$ cat config.mk
export PLATFORM = ihp-sg13g2
export DESIGN_NAME = four_bit_up_counter_flat
export DESIGN_NICKNAME = d
export VERILOG_FILES = /design/src/rtl/four_bit_up_counter_if.sv /design/src/rtl/four_bit_up_counter.sv /design/src/flat_wrapper.sv
export SDC_FILE = /design/constraint.sdc
export NUM_CORES = 1
export LEC_CHECK = 0
export ABC_AREA = 1
export BUFFER_PORTS_ARGS = -buffer_cell sg13g2_buf_2
export CAP_MARGIN = 20
export CORE_AREA = 18 18 81 84
export DETAILED_ROUTE_END_ITERATION = 16
export DIE_AREA = 0 0 99 102
export PLACE_DENSITY = 0.3
export RECOVER_POWER = 100
export REMOVE_ABC_BUFFERS = 1
export SLEW_MARGIN = 30
export SYNTH_ARGS = -nofsm -noshare
export SYNTH_HDL_FRONTEND = slang
export SYNTH_SLANG_ARGS = --single-unit
$ cat constraint.sdc
create_clock -name clock -period 0.8 [get_ports clock]
set_input_delay 0.04 -clock clock [delete_from_list [all_inputs] [get_ports clock]]
set_output_delay 0.04 -clock clock [all_outputs]
set_load 0.01 [all_outputs]
$ cat src/rtl/four_bit_up_counter_if.sv
// Handshake bundle for the reference up-counter: the enable input and the
// count/terminal-count outputs.
interface four_bit_up_counter_if #(
  parameter int WIDTH = 4
);
  logic             enable;
  logic [WIDTH-1:0] count;
  logic             tc;

  modport master (
    output enable,
    input  count,
    input  tc
  );

  modport slave (
    input  enable,
    output count,
    output tc
  );
endinterface

$ cat src/rtl/four_bit_up_counter.sv
// Reference binary up-counter: register, +1 incrementer and hold/increment
// mux, with asynchronous active-low clear and combinational terminal count.
module four_bit_up_counter #(
  parameter int WIDTH = 4
) (
  input  logic                 clock,
  input  logic                 reset,
  four_bit_up_counter_if.slave cnt
);

  localparam logic [WIDTH-1:0] ONE      = WIDTH'(1);
  localparam logic [WIDTH-1:0] ALL_ONES = '1;

  logic [WIDTH-1:0] count_q;
  logic [WIDTH-1:0] count_inc;
  logic [WIDTH-1:0] count_d;

  // Modulo-2**WIDTH increment; the carry out is dropped so all-ones wraps to zero.
  function automatic logic [WIDTH-1:0] incr(input logic [WIDTH-1:0] v);
    return v + ONE;
  endfunction

  always_comb begin
    count_inc = incr(count_q);
    count_d   = count_q;
    if (cnt.enable) begin
      count_d = count_inc;
    end
  end

  always_ff @(posedge clock or negedge reset) begin
    if (!reset) begin
      count_q <= '0;
    end else begin
      count_q <= count_d;
    end
  end

  assign cnt.count = count_q;
  // High in the cycle whose next enabled edge wraps the counter to zero.
  assign cnt.tc    = (count_q == ALL_ONES) & cnt.enable;

endmodule

$ cat src/flat_wrapper.sv
// flat-port wrapper written by rule: the top's interface ports become plain ports
module four_bit_up_counter_flat 
#(
  parameter int WIDTH = 4
)
  (clock, reset, cnt_enable, cnt_count, cnt_tc);
  four_bit_up_counter_if #(.WIDTH(WIDTH)) cnt_i ();
  input  logic clock;
  input  logic reset;
  input wire logic [$bits(cnt_i.enable)-1:0] cnt_enable;
  output wire logic [$bits(cnt_i.count)-1:0] cnt_count;
  output wire logic [$bits(cnt_i.tc)-1:0] cnt_tc;
  assign cnt_i.enable = cnt_enable;
  assign cnt_count = cnt_i.count;
  assign cnt_tc = cnt_i.tc;
  four_bit_up_counter #(.WIDTH(WIDTH)) u_core (.clock(clock), .reset(reset), .cnt(cnt_i));
endmodule
# --- After elaboration in Yosys (flattened, before gate mapping) ---
# Cells that the tools add are included.
op_classes:
  addsub: 1
  n_eq_ne: 1
  bitwise_logic: 1
ops:
  columns: ["cell", "n"]
  rows:
  - ["4-bit by 1-bit adder with 4-bit output, second input constant", 1]
  - ["4-bit == test, second input constant", 1]
  - ["1-bit bitwise AND", 1]
word_totals:
  reg_bits: 4
  output_inout_bits: 5

# --- Logic depth before layout (Yosys ltp) ---
# Gate-level depths: netlist of run 1.
depth:
  depth_word: 2
  depth_mapped: 5

# --- Least setup slack after synthesis of run 1 ---
# No wires, ideal clock.
synth_timing:
  kind: "register -> register"
  from: "register u_core.count_q[0], in the netlist u_core.cnt.count[0]"
  to: "register u_core.count_q[3], in the netlist u_core.cnt.count[3]"
  required_time_ps: 681
  setup_slack_ps: 191
  t_arrival_ps: 490
  stages_incl_launch_ff: 6
  synth_period_minus_slack_ps: 609
  cell_sequence: "dfrbpq_1 nand2_2 nor2b_2 nand2_2 nand2_2 nand2_1"
synth_between:
  elab_chain_len: 1
synth_rtl:
  columns: ["item", "line_no", "source"]
  rows:
  - ["start: declaration", "four_bit_up_counter.sv:14", "logic [WIDTH-1:0] count_q;"]
  - ["start signal: assignment", "four_bit_up_counter.sv:35", "count_q <= count_d;"]
  - ["4-bit by 1-bit adder with 4-bit output", "four_bit_up_counter.sv:20", "return v + ONE;"]
# No other way between the ends.
# A chain may end at the register's enable or synchronous reset.

# --- Worst setup path in the final report of run 1 ---
layout_timing:
  from: "register u_core.count_q[0], in the netlist u_core.cnt.count[0]"
  to: "output cnt_tc"
layout_between:
  elab_chain_len: 2
layout_rtl:
  columns: ["item", "line_no", "source"]
  rows:
  - ["4-bit == test", "four_bit_up_counter.sv:41", "assign cnt.tc = (count_q == ALL_ONES) & cnt.enable;"]
  - ["1-bit bitwise AND", "four_bit_up_counter.sv:41", null]
  - ["end: declaration", "flat_wrapper.sv:12", "output wire logic [$bits(cnt_i.tc)-1:0] cnt_tc;"]
# No other way between the ends.

==> run metrics, run 1 <==
mapped cell area 314 um2; critical path arrival 690 ps; Die X 99 um; post-synthesis simple-gate area fraction 0.220; Max-slew headroom 0.952; total track usage 0.0112; CTS Buf Count 3; Leak 225 nW; H-tree Lvls 1; register area 200 um2; initial antenna violation count 0; mux contribution to synthesized area 0; max-cap viol count 0; final WL 651 um; Yosys warning count 1; Clk pwr share 0.158; XOR/XNOR Fraction of Synth Area 0.139; final core occ 0.103; post-synth top area share 0.624; CP max stage delay 200 ps; Metal4 wire length 0 um; setup TNS 0 ps; Layout Skew 1.58 ps; critical-path cell list nand2_2, nor2b_2, nand2_2, nor2_1, buf_2; period utilisation layout 0.916; # diodes 0; DR WL Metal3 486 um; Final WS setup 67.1 ps; die area 0.0101 mm2; Fillers 309; synthesis-to-finish area growth 31.8%; sequential share of the synthesized area 0.624; final worst hold slack 54.5 ps; # Taps 0; # IOs 8; DRT iter0 DRCs 12; share of layout cells above drive strength 1 0.407; leading area contributor after synthesis dfrbpq_1; Area contributors post-synth dfrbpq_1 (62%), nand2_2 (10%), xor2_1 (9.2%); Compound-Gate Fraction of Synth Area 0; Combinational Power Share 0.256; final instance area 414 um2; largest family of logic cells by synthesized area simple AND/OR/NAND/NOR gates; Yosys cell types 9; max-fanout violation count 0; Residual DRC 0; Critical Path RT 760 ps; CTS Hold Bufs 0; combined area of the multi-input logic cells 112 um2; Setup crit end kind output pin; # setup viols final 0; Root Buffer buf_2; RSZ-0062 raised after global routing false; Syn Inst Count 15; Final min period 733 ps; nets@finish 32; port buffer count 7; Fmax 1360 MHz; crit path max fanout 3; vias in the first global route 156; CTS tree done; die height 102 um; outcome finished, final reports clean; Clock transition at path regs 30 ps; register share of total power 0.586; first-pass GRT wire length 950 um; Core Box Area 0.00401 mm2; Sw Pwr 0.000218 W; CP max-delay cell dfrbpq_2; DP Wirelength 515 um; Pwr Density 1990 mW/mm2; CTS Buffer Depth 2; Min-Delay Path Class in2reg; DRT antenna net count 0; Net Sw Frac 0.265; critical path class reg2out; largest net degree at the start of global routing 5; Seq cells post-synth 4; DP Area 377 um2; Avg Cell Area, Syn 20.9 um2; routed vias/inst 5.22; worst slew pin tran 120 ps; GRT overflow 0; Pins Over Slew Limit 0; Int Power 0.000604 W; wire length on Metal2 165 um; FP Rows 17; GPL Wtd Cong 0.453; number of flip-flops in the largest register 4; Setup WS pre-CTS 161 ps; router iterations before antenna repair 2; clock sinks 4; wire per inst 24.1 um; CP dominant cell by count nand2_2; Clock Latency Late Sink 140 ps; worst IR drop on VDD 1.26 mV; final number of hold-violating endpoints 0; DR vias 141; Starting Density 0.0783; Worst Setup Start Kind flip-flop
-- cell families after synthesis --
kind of cell | Yosys count
xor+xnor | 3
buf+inv | 1
flops | 4
simple gates | 7
-- metrics by stage --
stage / std cells / power (W)
floorplan: 15 / 0.000590
global placement: 22 / 0.000704
detailed placement: 22 / 0.000702
CTS: 25 / 0.000835
global route: 27 / 0.000876
finish: 27 / 0.000822
-- cells in the mapped netlist --
| master | n |
|---|---|
| nand2_1 | 1 |
| nand3_1 | 1 |
| xnor2_1 | 1 |
| xor2_1 | 2 |
| nor2b_2 | 1 |
| dfrbpq_1 | 4 |
| nand2_2 | 3 |
| nor2_1 | 1 |
| inv_1 | 1 |
-- critical path: cells and delay by family (launching register included) --
| family | cells | cell delay [ps] |
|---|---|---|
| buffers and inverters | 1 | 90 |
| AND/OR/NAND/NOR | 4 | 270 |
| flip-flops | 1 | 200 |
-- power groups by stage --
stage               Sequential, W  Combinational [W]  Clock [W]
floorplan                0.000489           0.000101          0
global placement         0.000479           0.000225          0
detailed placement       0.000477           0.000225          0
CTS                      0.000475           0.000226   0.000134
global route             0.000491           0.000236   0.000149
finish                   0.000482           0.000210   0.000130
-- cells in the final DEF, fill, tap and decap left out --
cell type / netlist / layout
nand2_1: 1 / 1
nand3_1: 1 / 1
inv_1: 1 / 1
buf_2: 0 / 5
nor2b_2: 1 / 1
dfrbpq_1: 4 / 2
nor2_1: 1 / 1
buf_1: 0 / 7
xnor2_1: 1 / 1
nand2_2: 3 / 3
xor2_1: 2 / 2
dfrbpq_2: 0 / 2
-- timing repair --
| item | in CTS | in global routing |
|---|---|---|
| endpoints found under the setup margin | 0 | 1 |
| setup buffers | 0 | 2 |
| gates resized for setup | 0 | 2 |
-- area by class of cell --
| type | instances | share of cell area |
|---|---|---|
| clock buffers | 3 | 0.0658 |
| repair buffers | 9 | 0.167 |
| multi-input cells | 10 | 0.272 |
| flip-flops and latches | 4 | 0.482 |
| inverters | 1 | 0.0132 |
-- path summary, 6_finish.rpt --
path | start | end | slack [ps] | depth (start not counted)
setup reg to reg | u_core.cnt.count[0] | u_core.cnt.count[2] | 140 | 4
max in group asynchronous | reset | u_core.cnt.count[0] | 630 | 1
setup / recovery | u_core.cnt.count[0] | cnt_tc | 70 | 5
min in group asynchronous | reset | u_core.cnt.count[1] | 150 | 1
hold / removal | cnt_enable | u_core.cnt.count[0] | 50 | 2
hold reg to reg | u_core.cnt.count[1] | u_core.cnt.count[1] | 280 | 1
-- routing by layer --
layer   vias to the layer above  part of all wire  global-route usage
Metal1                       73                 -                   -
Metal4                        0                 0                   0
Metal2                       68              0.25              0.0122
Metal3                        0              0.75              0.0301
Metal5                        -                 0                   0
No activity file was read; power rests on OpenSTA's default activity.
==> run 2: changes to the inputs <==
--- a/config.mk
+++ b/config.mk
@@ -5,7 +5,7 @@
 export SDC_FILE = /design/constraint.sdc
 export NUM_CORES = 1
 export LEC_CHECK = 0
-export ABC_AREA = 1
+export ABC_AREA = 0
 export BUFFER_PORTS_ARGS = -buffer_cell sg13g2_buf_2
 export CAP_MARGIN = 20
 export CORE_AREA = 18 18 81 84
==> constraint.sdc (replaced) <==
create_clock -name clock -period 0.85 [get_ports clock]
set_input_delay 0.0425 -clock clock [delete_from_list [all_inputs] [get_ports clock]]
set_output_delay 0.0425 -clock clock [all_outputs]
set_load 0.01 [all_outputs]
==> run 2 against run 1 <==
  * Clock-buffer cell count unchanged
  * Worst hold slack improved by 14 ps
  * First-iteration DRC count rose by 83%
  * Sequential share of layout area grew 3.9 points
  * Die area did not move
  * Critical path depth shrank 2
==> run metrics, run 2 <==
outcome finished, final reports clean; nets@finish 28 (-13%); wire per inst 26.7 um (+11%); CP max-delay cell dfrbpq_1; routed vias/inst 5.30 (+1.6%); CTS tree done; most frequent cells in the layout buf_1 (6), buf_2 (4), dfrbpq_1 (4); Fmax 1370 MHz; cts repair resizes 0 (unchanged); top cells by count, synth dfrbpq_1 (4), xnor2_1 (3), nand2_1 (2); Post-synth top flop dfrbpq_1; max-fanout violation count 0 (unchanged); fin cells 23 (-15%); Min-Delay Path Class in2reg; CTS Hold Bufs 0 (unchanged); GPL Wtd Cong 0.451 (-0.42%); Worst Path Buf+Inv 1 (unchanged); Root Buffer buf_2; Starting Density 0.0738 (-0.00452); die height 102 um (unchanged); Setup WS pre-CTS 253 ps (+91.5 ps); Hold Path Depth 2 (unchanged); Worst Setup Start Kind flip-flop; Top delay family on crit path simple AND/OR/NAND/NOR gates; # setup viols final 0 (unchanged); H-tree Lvls 1 (unchanged); crit path max fanout 5 (+2); setup TNS 0 ps (unchanged); GRT overflow 0 (unchanged); FP Rows 17 (unchanged); # diodes 0 (unchanged); largest net degree at the start of global routing 6 (+1); leading area contributor after synthesis dfrbpq_1; Placed Cells 20 (-9.1%); clock sinks 4 (unchanged); share of layout cells above drive strength 1 0.174 (-0.233); synthesis-to-finish area growth 27.0%; port buffer count 7 (unchanged); worst slew pin tran 117 ps (-2.75 ps); total power 0.000728 W (-11%); period utilisation layout 0.860; Yosys cell types 7 (-2); Syn Inst Count 13 (-2); Final min period 731 ps; critical path arrival 690 ps (about the same); Pwr Density 1940 mW/mm2 (-2.5%); worst-case reg-to-reg path depth 2 (-2); Fillers 317 (+2.6%); critical path class reg2out; DR vias 122 (-13%); CTS Buffer Depth 2 (unchanged); initial antenna violation count 0 (unchanged); final instance area 376 um2 (-9.2%); number of flip-flops in the largest register 4 (unchanged); max-cap viol count 0 (unchanged); Clock Latency Late Sink 140 ps (about the same); router iterations before antenna repair 2 (unchanged); die area 0.0101 mm2 (unchanged); Setup crit end kind output pin; RSZ-0062 raised after global routing false; post-synth top area share 0.663 (+0.0383); total track usage 0.00949 (-0.00167); Critical Path RT 810 ps (+50 ps); Avg Cell Area, Syn 22.7 um2 (+8.7%); Pins Over Slew Limit 0 (unchanged); # Taps 0 (unchanged); Levels on crit path 3 (-2); final number of hold-violating endpoints 0 (unchanged); setup bufs post-CTS 0 (unchanged); Final WS setup 119 ps (+52.0 ps); Layout Skew 0.498 ps (-1.08 ps); Residual DRC 0 (unchanged); Yosys warning count 1 (unchanged); Die X 99 um (unchanged); final WL 614 um (-5.7%); DRT antenna net count 0 (unchanged); critical-path cell list nand3_1, nor2_1, buf_1; Seq cells post-synth 4 (unchanged); vias in the first global route 135 (-13%); most common cell after layout, fill and taps aside buf_1; CTS Buf Count 3 (unchanged); first-pass GRT wire length 871 um (-8.3%); DP Area 359 um2 (-4.8%); DRT iter0 DRCs 22 (+10); Area contributors post-synth dfrbpq_1 (66%), xnor2_1 (15%), nand2_1 (4.9%); Max-slew headroom 0.953 (+0.00110); sequential share of the synthesized area 0.663 (+0.0383); Core Box Area 0.00401 mm2 (unchanged); # IOs 8 (unchanged); CP max stage delay 220 ps (+20 ps); Leak 225 nW (about the same); Clock transition at path regs 30 ps (about the same); mapped cell area 296 um2 (-5.8%); worst IR drop on VDD 2.24 mV (+77%); most frequent cell after synthesis dfrbpq_1
==> run 2: cell count changes after synthesis <==
cell     previous run  this run
nand4_1             0         1
xnor2_1             1         3
xor2_1              2         1
nor2b_2             1         0
nand2_2             3         0
nand2_1             1         2
inv_1               1         0
==> run 2: worst reg2reg max path, stage delays in order (launching register included) <==
cell and delay [ps]:
dfrbpq_1 220, nand4_1 150, xnor2_1 110
==> run 2: worst paths after layout <==
path	start	endpoint	slack (ps)
max in group asynchronous	reset	u_core.cnt.count[0]	680
max reg2reg	u_core.cnt.count[0]	u_core.cnt.count[3]	260
min in group asynchronous	reset	u_core.cnt.count[3]	150
min	cnt_enable	u_core.cnt.count[0]	70
max	u_core.cnt.count[0]	cnt_tc	120
min reg2reg	u_core.cnt.count[3]	u_core.cnt.count[3]	290
==> run 2: layout make-up <==
type | instances | area [um2] | area share
Sequential cell | 4 | 196 | 0.522
Timing Repair Buffer | 7 | 52.6 | 0.140
Clock buffer | 3 | 27.2 | 0.0725
Multi-Input combinational cell | 9 | 99.8 | 0.266
==> run 2: logic make-up after synthesis <==
logic type    synth area share
flops                    0.663
simple gates             0.141
xor+xnor                 0.196
==> run 2: where the power goes <==
part           internal [W]  switching (W)
sequential         0.000391      0.0000604
combinational     0.0000804      0.0000786
clock             0.0000688      0.0000487
==> run 2: layer usage <==
layer   wire length, um  track usage  share of wire
Metal5                0            0              0
Metal2              174       0.0103           0.28
Metal4                0            0              0
Metal3              439       0.0256           0.71
==> run 2: stage by stage <==
| stage | hold WS, ps | utilization |
|---|---|---|
| global route | 77.9 | 0.0937 |
| CTS | 67.1 | 0.0964 |
| floorplan | 116 | - |
| detailed placement | 215 | 0.0896 |
| finish | 68.6 | 0.0937 |
| global placement | 212 | 0.0896 |
==> run 3: changes to the inputs <==
==> constraint.sdc (replaced) <==
create_clock -name clock -period 0.8 [get_ports clock]
set_input_delay 0.04 -clock clock [delete_from_list [all_inputs] [get_ports clock]]
set_output_delay 0.04 -clock clock [all_outputs]
set_load 0.01 [all_outputs]
==> run 3 against run 2 <==
  * Clock skew increased by 2.2 ps
  * Critical path depth unchanged
  * Worst hold slack got worse by 1.6 ps
  * Via count decreased by 3.3%
  * Total power increased by 7.1%
  * Final cell count increased by 4.3%
  * Cell area increased by 1.9%
  * Worst setup slack got worse by 43 ps
  * Critical path type unchanged
  * Largest power group unchanged
==> run metrics, run 3 (synthesis gave the netlist of run 2 again) <==
outcome finished, final reports clean; CTS tree done; setup bufs post-CTS 0 (unchanged); # IOs 8 (unchanged); router iterations before antenna repair 2 (unchanged); DRT antenna net count 0 (unchanged); # Taps 0 (unchanged); DR vias 118 (-3.3%); Int Power 0.000577 W (+7.0%); max-cap viol count 0 (unchanged); vias in the first global route 129 (-4.4%); Worst Setup Start Kind flip-flop; cts repair resizes 0 (unchanged); Die X 99 um (unchanged); Top delay family on crit path flip-flops; DRT iter0 DRCs 16 (-27%); GPL Wtd Cong 0.450 (-0.18%); Worst Path Buf+Inv 1 (unchanged); Pins Over Slew Limit 0 (unchanged); Min-Delay Path Class in2reg; die area 0.0101 mm2 (unchanged); Fmax 1380 MHz; most common cell after layout, fill and taps aside buf_1; Fillers 310 (-2.2%); Layout Skew 2.74 ps (+2.25 ps); GRT overflow 0 (unchanged); share of layout cells above drive strength 1 0.167 (-0.00725); die height 102 um (unchanged); setup TNS 0 ps (unchanged); Final min period 724 ps; port buffer count 7 (unchanged); crit path max fanout 5 (unchanged); total track usage 0.0102 (+0.000730); largest net degree at the start of global routing 6 (unchanged); Setup crit end kind output pin; Sw Pwr 0.000201 W (+7.3%); RSZ-0062 raised after global routing false; CTS Buf Count 3 (unchanged); total power 0.000779 W (+7.1%); Pwr Density 2030 mW/mm2 (+5.0%); Clk pwr share 0.160 (-0.002); worst IR drop on VDD 2.16 mV (-3.6%); Net Sw Frac 0.259 (+0.000530); FP Rows 17 (unchanged); clock sinks 4 (unchanged); number of flip-flops in the largest register 4 (unchanged); Critical Path End cnt_tc; CTS Buffer Depth 2 (unchanged); max-fanout violation count 0 (unchanged); worst-case reg-to-reg path depth 3 (+1); first-pass GRT wire length 900 um (+3.3%); Starting Density 0.0738 (unchanged); flop2flop setup slack 140 ps (-120 ps); Critical Path RT 760 ps (-50 ps); most frequent cells in the layout buf_1 (7), buf_2 (4), dfrbpq_1 (4); critical path arrival 680 ps (about the same); Clock transition at path regs 30 ps (about the same); final WL 610 um (-0.65%); Core Box Area 0.00401 mm2 (unchanged); critical path class reg2out; CTS Hold Bufs 0 (unchanged); Combinational Power Share 0.219 (about the same); Clock Latency Late Sink 140 ps (about the same); # diodes 0 (unchanged); critical-path cell list nand3_1, nor2_1, buf_1; H-tree Lvls 1 (unchanged); Critical R2R Capture u_core.cnt.count[2]; worst slew pin tran 119 ps (+2.11 ps); nets@finish 29 (+3.6%); register share of total power 0.621 (about the same); Levels on crit path 3 (unchanged); Residual DRC 0 (unchanged); CP max stage delay 230 ps (about the same); routed vias/inst 4.92 (-7.3%); Root Buffer buf_2; Setup crit start u_core.cnt.count[0]; Max-slew headroom 0.952 (about the same); wire per inst 25.4 um (-4.8%); CP max-delay cell dfrbpq_1; synthesis-to-finish area growth 29.4%; final number of hold-violating endpoints 0 (unchanged); initial antenna violation count 0 (unchanged); Leak 226 nW (+0.40%); final worst hold slack 67.0 ps (-1.55 ps); # setup viols final 0 (unchanged); FF-to-FF Start u_core.cnt.count[0]; period utilisation layout 0.905
run 3: cell count changes in the layout (fill, tap and decap cells not counted):
cell   delta
buf_1     +1
run 3: power by group through the flow:
stage | logic, W | clock network [W] | registers [W]
2_1_floorplan | 0.0000726 | 0 | 0.000496
3_3_place_gp | 0.000188 | 0 | 0.000494
3_5_place_dp | 0.000191 | 0 | 0.000491
4_1_cts | 0.000192 | 0.000128 | 0.000489
5_1_grt | 0.000188 | 0.000143 | 0.000498
6_report | 0.000171 | 0.000124 | 0.000484
run 3: worst min-delay path by stage:
stage               startpoint  slack, ps             endpoint  cells after the start
floorplan           cnt_enable        110  u_core.cnt.count[0]                      1
global route        cnt_enable         70  u_core.cnt.count[0]                      2
finish              cnt_enable         70  u_core.cnt.count[0]                      2
CTS                 cnt_enable         70  u_core.cnt.count[0]                      2
detailed placement  cnt_enable        210  u_core.cnt.count[0]                      2
global placement    cnt_enable        210  u_core.cnt.count[0]                      2
run 3: metal layers:
layer | track usage | routed length (um)
Metal5 | 0 | 0
Metal4 | 0 | 1
Metal3 | 0.0260 | 427
Metal2 | 0.0132 | 180
run 3: layout make-up:
cell class | instances | area [um2] | area share
clock buffer | 3 | 27.2 | 0.0711
multi-input combinational | 9 | 99.8 | 0.261
sequential | 4 | 196 | 0.512
timing repair buffer | 8 | 59.9 | 0.156
run 3: per-stage QoR:
step | instances | util | setup WS, ps | area, um2
finish | 24 | 0.0955 | 76.2 | 383
CTS | 23 | 0.0964 | 42.0 | 386
global placement | 20 | 0.0896 | 188 | 359
floorplan | 13 | - | 211 | 296
global route | 24 | 0.0955 | 16.1 | 383
detailed placement | 20 | 0.0896 | 187 | 359
run 3: worst reg2reg max path, stage delays in order (launching register included):
cell      delay [ps]
dfrbpq_1         230
nand3_1          130
buf_1            100
xnor2_1           80
